**src/rtl/iram_ctrl_if.sv**
```systemverilog
// Bundles the core-facing miss/return signals and the memory request/grant/valid
// handshake of the instruction-RAM controller.
interface iram_ctrl_if #(
   parameter int PC_W       = 32,
   parameter int WORD_W     = 32,
   parameter int LINE_WORDS = 4
);
   localparam int OFF_W = $clog2(LINE_WORDS);

   logic              miss_cache;
   logic [PC_W-1:0]   ram_address;
   logic [WORD_W-1:0] mem_word;
   logic              word_ready;
   logic [OFF_W-1:0]  word_offs;
   logic              busy;
   logic              imem_req;
   logic [PC_W-1:0]   imem_addr;
   logic              imem_gnt;
   logic              imem_rvalid;
   logic [WORD_W-1:0] imem_rdata;

   // Environment side: the fetch unit plus the instruction memory.
   modport master (
      output miss_cache, ram_address, imem_gnt, imem_rvalid, imem_rdata,
      input  mem_word, word_ready, word_offs, busy, imem_req, imem_addr
   );

   // Controller side.
   modport slave (
      input  miss_cache, ram_address, imem_gnt, imem_rvalid, imem_rdata,
      output mem_word, word_ready, word_offs, busy, imem_req, imem_addr
   );
endinterface

```
**src/rtl/iram_ctrl.sv**
```systemverilog
// Instruction-cache line filler: fetches a whole line critical-word-first from a
// single-outstanding request/grant/valid memory and strobes each word to the core.
module iram_ctrl #(
   parameter int PC_W       = 32,
   parameter int WORD_W     = 32,
   parameter int LINE_WORDS = 4
) (
   input logic        clk,
   input logic        rst,
   iram_ctrl_if.slave bus
);
   localparam int OFF_W = $clog2(LINE_WORDS);
   localparam logic [PC_W-1:0]  LINE_MASK = PC_W'(LINE_WORDS * 4 - 1);
   localparam logic [OFF_W-1:0] LAST_WORD = OFF_W'(LINE_WORDS - 1);

   typedef enum logic [1:0] {
      S_IDLE,
      S_REQ,
      S_WAIT,
      S_DONE
   } state_t;

   state_t            state_reg;
   logic [PC_W-1:0]   base_reg;
   logic [OFF_W-1:0]  offs_reg;
   logic [OFF_W-1:0]  cnt_reg;
   logic [WORD_W-1:0] mem_word_reg;
   logic              word_ready_reg;
   logic [OFF_W-1:0]  word_offs_reg;
   logic              busy_reg;
   logic              req_reg;
   logic [PC_W-1:0]   addr_reg;

   logic [PC_W-1:0]   line_base;
   logic [OFF_W-1:0]  start_offs;
   logic [OFF_W-1:0]  offs_next;

   assign line_base  = bus.ram_address & ~LINE_MASK;
   assign start_offs = bus.ram_address[OFF_W+1:2];
   // Natural OFF_W-bit overflow gives the in-line wrap; it never touches the base.
   assign offs_next  = offs_reg + OFF_W'(1);

   always_ff @(posedge clk or posedge rst) begin
      if (rst) begin
         state_reg      <= S_IDLE;
         base_reg       <= '0;
         offs_reg       <= '0;
         cnt_reg        <= '0;
         mem_word_reg   <= '0;
         word_ready_reg <= 1'b0;
         word_offs_reg  <= '0;
         busy_reg       <= 1'b0;
         req_reg        <= 1'b0;
         addr_reg       <= '0;
      end else begin
         word_ready_reg <= 1'b0;
         unique case (state_reg)
            S_IDLE: begin
               if (bus.miss_cache) begin
                  base_reg  <= line_base;
                  offs_reg  <= start_offs;
                  cnt_reg   <= '0;
                  req_reg   <= 1'b1;
                  addr_reg  <= line_base | PC_W'({start_offs, 2'b00});
                  busy_reg  <= 1'b1;
                  state_reg <= S_REQ;
               end
            end
            S_REQ: begin
               if (bus.imem_gnt) begin
                  req_reg   <= 1'b0;
                  state_reg <= S_WAIT;
               end
            end
            S_WAIT: begin
               if (bus.imem_rvalid) begin
                  mem_word_reg   <= bus.imem_rdata;
                  word_offs_reg  <= offs_reg;
                  word_ready_reg <= 1'b1;
                  offs_reg       <= offs_next;
                  cnt_reg        <= cnt_reg + OFF_W'(1);
                  if (cnt_reg == LAST_WORD) begin
                     state_reg <= S_DONE;
                  end else begin
                     // Next request goes out in the same cycle as this word's strobe.
                     req_reg   <= 1'b1;
                     addr_reg  <= base_reg | PC_W'({offs_next, 2'b00});
                     state_reg <= S_REQ;
                  end
               end
            end
            S_DONE: begin
               if (!bus.miss_cache) begin
                  busy_reg  <= 1'b0;
                  state_reg <= S_IDLE;
               end
            end
            default: state_reg <= S_IDLE;
         endcase
      end
   end

   assign bus.mem_word   = mem_word_reg;
   assign bus.word_ready = word_ready_reg;
   assign bus.word_offs  = word_offs_reg;
   assign bus.busy       = busy_reg;
   assign bus.imem_req   = req_reg;
   assign bus.imem_addr  = addr_reg;
endmodule

```
**src/flat_wrapper.sv**
```systemverilog
// flat-port wrapper written by rule: the top's interface ports become plain ports
module iram_ctrl_flat 
#(
   parameter int PC_W       = 32,
   parameter int WORD_W     = 32,
   parameter int LINE_WORDS = 4
)
  (clk, rst, bus_miss_cache, bus_ram_address, bus_imem_gnt, bus_imem_rvalid, bus_imem_rdata, bus_mem_word, bus_word_ready, bus_word_offs, bus_busy, bus_imem_req, bus_imem_addr);
  iram_ctrl_if #(.PC_W(PC_W), .WORD_W(WORD_W), .LINE_WORDS(LINE_WORDS)) bus_i ();
  input logic clk;
  input logic rst;
  input wire logic [$bits(bus_i.miss_cache)-1:0] bus_miss_cache;
  input wire logic [$bits(bus_i.ram_address)-1:0] bus_ram_address;
  input wire logic [$bits(bus_i.imem_gnt)-1:0] bus_imem_gnt;
  input wire logic [$bits(bus_i.imem_rvalid)-1:0] bus_imem_rvalid;
  input wire logic [$bits(bus_i.imem_rdata)-1:0] bus_imem_rdata;
  output wire logic [$bits(bus_i.mem_word)-1:0] bus_mem_word;
  output wire logic [$bits(bus_i.word_ready)-1:0] bus_word_ready;
  output wire logic [$bits(bus_i.word_offs)-1:0] bus_word_offs;
  output wire logic [$bits(bus_i.busy)-1:0] bus_busy;
  output wire logic [$bits(bus_i.imem_req)-1:0] bus_imem_req;
  output wire logic [$bits(bus_i.imem_addr)-1:0] bus_imem_addr;
  assign bus_i.miss_cache = bus_miss_cache;
  assign bus_i.ram_address = bus_ram_address;
  assign bus_i.imem_gnt = bus_imem_gnt;
  assign bus_i.imem_rvalid = bus_imem_rvalid;
  assign bus_i.imem_rdata = bus_imem_rdata;
  assign bus_mem_word = bus_i.mem_word;
  assign bus_word_ready = bus_i.word_ready;
  assign bus_word_offs = bus_i.word_offs;
  assign bus_busy = bus_i.busy;
  assign bus_imem_req = bus_i.imem_req;
  assign bus_imem_addr = bus_i.imem_addr;
  iram_ctrl #(.PC_W(PC_W), .WORD_W(WORD_W), .LINE_WORDS(LINE_WORDS)) u_core (.clk(clk), .rst(rst), .bus(bus_i));
endmodule
```
**config.mk**
```make
export PLATFORM = asap7
export DESIGN_NAME = iram_ctrl_flat
export DESIGN_NICKNAME = d
export VERILOG_FILES = /design/src/rtl/iram_ctrl_if.sv /design/src/rtl/iram_ctrl.sv /design/src/flat_wrapper.sv
export SDC_FILE = /design/constraint.sdc
export NUM_CORES = 1
export LEC_CHECK = 0
export BUFFER_PORTS_ARGS = -buffer_cell BUFx2_ASAP7_75t_R
export CORE_MARGIN = 1.2
export CORE_UTILIZATION = 59
export CORNER = BC
export DETAILED_ROUTE_END_ITERATION = 8
export GPL_ROUTABILITY_DRIVEN = 0
export HOLD_SLACK_MARGIN = 10.0
export PLACE_DENSITY = 0.87
export SLEW_MARGIN = 20
export SYNTH_ARGS = -nofsm -noshare
export SYNTH_HDL_FRONTEND = slang
export SYNTH_SLANG_ARGS = --single-unit
```
**constraint.sdc**
```tcl
# times in ps, capacitances in fF
create_clock -name clk -period 405 [get_ports clk]
set_clock_uncertainty 20 [all_clocks]
set_input_delay 20.25 -clock clk [delete_from_list [all_inputs] [get_ports clk]]
set_output_delay 20.25 -clock clk [all_outputs]
set_load 0.5 [all_outputs]
```
==> results of run 1 <==
[layer usage]
metal / share of wire (%) / up-vias / routed length [um] / track usage [%]
M1: - / 2445 / - / -
M2: 27 / 3444 / 547 / 24.2
M3: 54 / 650 / 1090 / 26.1
M4: 11 / 152 / 228 / 2.91
M5: 7.9 / 0 / 160 / 5.99
M6: 0 / 0 / 0 / 0
M7: 0 / - / 0 / 0
[area by class of cell]
| class | instances | area (um^2) |
|---|---|---|
| fillers | 414 | 13.4 |
| well taps | 80 | 2.33 |
| clock inverters | 3 | 0.248 |
| repair buffers | 375 | 27.6 |
| flip-flops and latches | 101 | 38.3 |
| multi-input cells | 280 | 26.6 |
| inverters | 105 | 4.64 |
| clock buffers | 12 | 1.34 |
| tie cells | 103 | 4.51 |
[metrics by stage]
stage | cells | power [mW]
floorplan | 624 | 1.54
global placement | 810 | 1.73
detailed placement | 810 | 1.74
CTS | 991 | 2.05
global route | 1059 | 2.17
finish | 1059 | 2.11
[worst max-delay path, cell delays in order (launching register included)]
cell         delay, ps
DFFASRHQNx1         77
BUFx3               43
OA31x2              68
BUFx6f              34
OA21x2              25
[synth_stat cells]
cell	instances	area, um^2
AO221x1	1	0.146
BUFx3	3	0.262
INVx1	103	4.51
TIELOx1	1	0.0437
DFFASRHQNx1	101	38.3
BUFx2	30	2.19
NAND2x1	60	5.25
AO21x1	36	3.15
AOI21x1	2	0.233
AND2x2	2	0.175
NOR2x1	5	0.437
OR2x2	2	0.175
BUFx4f	1	0.117
AND3x1	35	3.06
OA31x2	1	0.219
OR3x1	35	3.06
NAND2x2	2	0.292
BUFx6f	1	0.146
XOR2x2	1	0.160
TIEHIx1	1	0.0437
OA21x2	92	9.39
NAND3x2	1	0.292
OAI22x1	1	0.146
AND4x1	1	0.102
INVx2	2	0.117
OA211x2	3	0.350
[how the worst max path moves through the flow]
stage / start / cells past startpoint / slack [ps] / endpoint
2_1_floorplan: rst / 1 / 179 / u_core.base_reg[10]
3_3_place_gp: u_core.state_reg[1] / 4 / 123 / u_core.bus.imem_addr[25]
3_5_place_dp: u_core.state_reg[1] / 4 / 117 / u_core.bus.imem_addr[27]
4_1_cts: u_core.state_reg[1] / 4 / 111 / u_core.bus.imem_addr[24]
5_1_grt: u_core.state_reg[1] / 4 / 100 / u_core.bus.imem_addr[27]
6_report: u_core.state_reg[1] / 4 / 105 / u_core.bus.imem_addr[27]
[power by group]
part | total, mW | leakage [nW] | internal, mW | switching (mW)
logic | 1.09 | 40.5 | 0.607 | 0.485
clock network | 0.209 | 1.21 | 0.0831 | 0.126
registers | 0.805 | 12.4 | 0.666 | 0.139
total | 2.11 | 54.1 | 1.36 | 0.749
[timing repair]
action,4_1_cts,5_1_grt
endpoints found under the hold margin,200,168
hold buffers,166,68
gates resized for setup,0,0
endpoints found under the setup margin,0,0
setup buffers,0,0
[cell families (layout without fill, tap and decap cells)]
logic type	after synthesis	count (layout)	synth area share [%]
simple gates	143	143	17.8
xor+xnor	1	1	0.222
flops	101	101	52.9
buf+inv	140	495	10.1
compound gates	136	136	18.8
other cells	2	103	0.121
==> reports/metrics.yaml, run 1 <==
ir_worst_vdd_uv: 12000
leakage_nw: 54.1
rrSetupSlack_ps: 105
regToRegEndpoint: "u_core.bus.imem_addr[27]"
finalCoreUtilization_pct: 88.7
timing.rr.start: "u_core.state_reg[1]"
diodes: 0
rr_worst_depth: 4
final_common_cell: "BUFx2"
hold_class: "input port to async pin"
tns_ps: 0
vias: 6691
grt_pass1_vias: 6046
drc: 0
path_class: "flop to flop"
start_util_pct: 60.8
postSynthCellCount: 523
ant_nets: 0
fin_crit_ps: 300
hold_ws_ps: 4.76
fp-row-count: 40
h-tree-depth: 3
power_density_mw_per_mm2: 19900
clockBufferDepth: 2
die_h_um: 13.5
clkSinkCount: 101
drv_slew: 0
track_usage_pct: 12.1
syn_area_per_cell_um2: 0.138
largest_reg_flops: 32
synth_cell_types: 26
grt-ovfl-total: 0
clk_latency_ps: 51
grt_max_degree: 102
yosysSeqAreaShare_pct: 52.9
wl_mm: 2.03
arrival_ps: 316
max_freq_ghz: 3.34
dp_hpwl_mm: 1.01
grt_pass1_wl_mm: 2.85
finalHoldViolCount: 0
clk_pin_slew_ps: 24
firstDrtPassIters: 4
syn_area_um2: 72.3
final_cell_mix: "BUFx2 (368), INVx1 (102), DFFASRHQNx1 (101), TIEHIx1 (101), OA21x2 (92)"
wl_per_cell_um: 1.91
area_delta_synth_final_pct: 45.9
io_pins: 138
setup_viol: 0
required_ps: 421
place_area_um2: 86.9
dieArea_um2: 182
drv_cap: 0
cts_tree: "built"
numCtsBuffers: 9
cp-end-kind: "flop"
core-area_um2: 119
die_w_um: 13.5
worst_slew_pin_slew_ps: 190
layout-drive-gt1-share_pct: 50.8
io_buffers: 133
period_share_pct: 74.0
worstPathMaxFanout: 31
yosysWarnings: 1
cts.root.buffer_cell: "BUFx4"
synth-seq-cells: 101
outcome: "finished clean"
nNetsFinal: 1044
rsz0062_at_grt: "no"
drt_iter0_markers: 209
worstSetupStartpointType: "flop"
worst_slack_ps: 105
pre_cts_slack_ps: 117
post-route-cell-area_um2: 106
maxSlewHeadroom_pct: 40.5
viasPerCell: 6.32
(Power assumes the default switching activity.)
==> run 2: changes to the inputs <==
--- a/config.mk
+++ b/config.mk
@@ -7,12 +7,12 @@
 export LEC_CHECK = 0
 export BUFFER_PORTS_ARGS = -buffer_cell BUFx2_ASAP7_75t_R
 export CORE_MARGIN = 1.2
-export CORE_UTILIZATION = 59
+export CORE_UTILIZATION = 49
 export CORNER = BC
 export DETAILED_ROUTE_END_ITERATION = 8
 export GPL_ROUTABILITY_DRIVEN = 0
 export HOLD_SLACK_MARGIN = 10.0
-export PLACE_DENSITY = 0.87
+export PLACE_DENSITY = 0.78
 export SLEW_MARGIN = 20
 export SYNTH_ARGS = -nofsm -noshare
 export SYNTH_HDL_FRONTEND = slang
==> constraint.sdc (replaced) <==
# times in ps, capacitances in fF
create_clock -name clk -period 270 [get_ports clk]
set_clock_uncertainty 20 [all_clocks]
set_input_delay 13.5 -clock clk [delete_from_list [all_inputs] [get_ports clk]]
set_output_delay 13.5 -clock clk [all_outputs]
set_load 0.5 [all_outputs]
==> reports/metrics.yaml, run 2 (same netlist as run 1, synthesis figures left out) <==
crit_cells: 7
rrSetupSlack_ps: 29
timing.rr.start: "u_core.state_reg[1]"
leakage_nw: 57.7
max_freq_ghz: 4.15
rsz0062_at_grt: "no"
crit_path_cell_trace: "INVx2 > BUFx3 > AND3x1 > AO21x1 > BUFx2 > AO21x1 > BUFx2"
largest_reg_flops: 32
cts.root.buffer_cell: "BUFx4"
diodes: 0
firstDrtPassIters: 4
final_cell_mix: "BUFx2 (436), INVx1 (102), DFFASRHQNx1 (101), TIEHIx1 (101), OA21x2 (92)"
clockBufferDepth: 2
clk_pin_slew_ps: 21
power_density_mw_per_mm2: 29500
rr_worst_depth: 7
critPathBufInv: 4
ir_worst_vdd_uv: 7660
arrival_ps: 256
multiInputGateArea_um2: 26.6
vias: 6827
cp_slowest_cell: "DFFASRHQNx1"
critPathTopFamily: "buffers and inverters"
cts_setup_buffers: 0
viasPerCell: 6.00
io_buffers: 133
worstSetupStartpointType: "flop"
hold_ws_ps: 16.9
wl_per_cell_um: 1.72
track_usage_pct: 10.1
grt-ovfl-total: 0
required_ps: 285
hold_class: "input port to async pin"
place_area_um2: 87.7
ant_nets: 0
busiest_layer: "M3"
ff_latch_area_um2: 38.3
worst_slew_pin_slew_ps: 116
die_w_um: 14.6
m2_usage_pct: 19.8
fin_crit_ps: 241
cp-end-kind: "flop"
clkSinkCount: 101
grt_pass1_wl_mm: 2.79
grt_max_degree: 62
fp-row-count: 44
die_h_um: 14.6
worstPathMaxFanout: 20
drv_slew: 0
tns_ps: 0
cp_slowest_stage_delay_ps: 62
dieArea_um2: 212
drc: 0
use_m3_pct: 22.5
wl_mm: 1.96
drt_iter0_markers: 128
area_delta_synth_final_pct: 53.6
m4_usage_pct: 2.08
crit_path_end: "u_core.offs_reg[1]"
setup_viol: 0
nFillCells: 665
path_class: "flop to flop"
maxSlewHeadroom_pct: 63.8
regToRegEndpoint: "u_core.offs_reg[1]"
finalHoldViolCount: 0
dp_hpwl_mm: 1.07
period_share_pct: 89.2
nNetsFinal: 1115
final_common_cell: "BUFx2"
io_pins: 138
cts_tree: "built"
numCtsBuffers: 9
core-area_um2: 144
instances_no_fill: 1137
grt_pass1_vias: 6123
critPathLaunch: "u_core.state_reg[1]"
layout-drive-gt1-share_pct: 54.1
outcome: "finished clean"
post-route-cell-area_um2: 111
h-tree-depth: 3
clk_latency_ps: 49
start_util_pct: 50.3
dp.cells: 822
drv_cap: 0
[run 2: per-layer routing]
metal  vias up  wire length (um)  share of wire [%]
M1        2586                 -                  -
M2        3637               584                 30
M3         478              1100                 56
M4         126               165                8.4
M5           0               113                5.8
M6           0                 0                  0
M7           -                 0                  0
[run 2: worst min-delay path by stage]
| stage | to | slack (ps) | depth (start not counted) | startpoint |
|---|---|---|---|---|
| after floorplan | u_core.base_reg[10] | -2 | 1 | bus_ram_address[10] |
| after global placement | u_core.base_reg[30] | 11 | 2 | bus_ram_address[30] |
| after detailed placement | u_core.base_reg[25] | 11 | 2 | bus_ram_address[25] |
| after CTS | u_core.bus.mem_word[15] | -29 | 3 | bus_imem_rdata[15] |
| after global routing | u_core.bus.mem_word[5] | 16 | 7 | bus_imem_rdata[5] |
| final | u_core.bus.imem_addr[2] | 17 | 7 | rst |
[run 2: final cells by class]
class | instances | area share (%)
timing repair buffer | 446 | 29.7
tap | 88 | 2.31
multi-input combinational | 280 | 24.0
tie | 103 | 4.05
clock buffer | 13 | 1.27
inverter | 105 | 4.17
clock inverter | 1 | 0.0787
sequential | 101 | 34.5
[run 2: worst register-to-register path, stage delays in order (launching register included)]
cell	delay [ps]
DFFASRHQNx1	62
INVx2	36
BUFx3	35
AND3x1	25
AO21x1	12
BUFx2	14
AO21x1	13
BUFx2	13
[run 2: timing repair]
| item | in CTS | in global routing |
|---|---|---|
| hold buffers | 171 | 130 |
| endpoints found under the setup margin | 0 | 0 |
| gates resized for setup | 0 | 0 |
| hold endpoints to repair | 131 | 76 |
[run 2: per-stage QoR]
stage	utilization, %	setup slack [ps]	power, mW
final	77.3	29.2	3.28
after floorplan	-	51.0	2.31
after global routing	77.3	20.2	3.38
after CTS	70.7	33.9	3.13
after detailed placement	61.0	48.9	2.63
after global placement	61.0	51.2	2.60
[run 2: report_power, final]
group / switching, mW / total (mW) / internal, mW
clock network: 0.177 / 0.303 / 0.125
registers: 0.187 / 1.19 / 0.999
logic: 0.770 / 1.79 / 1.02
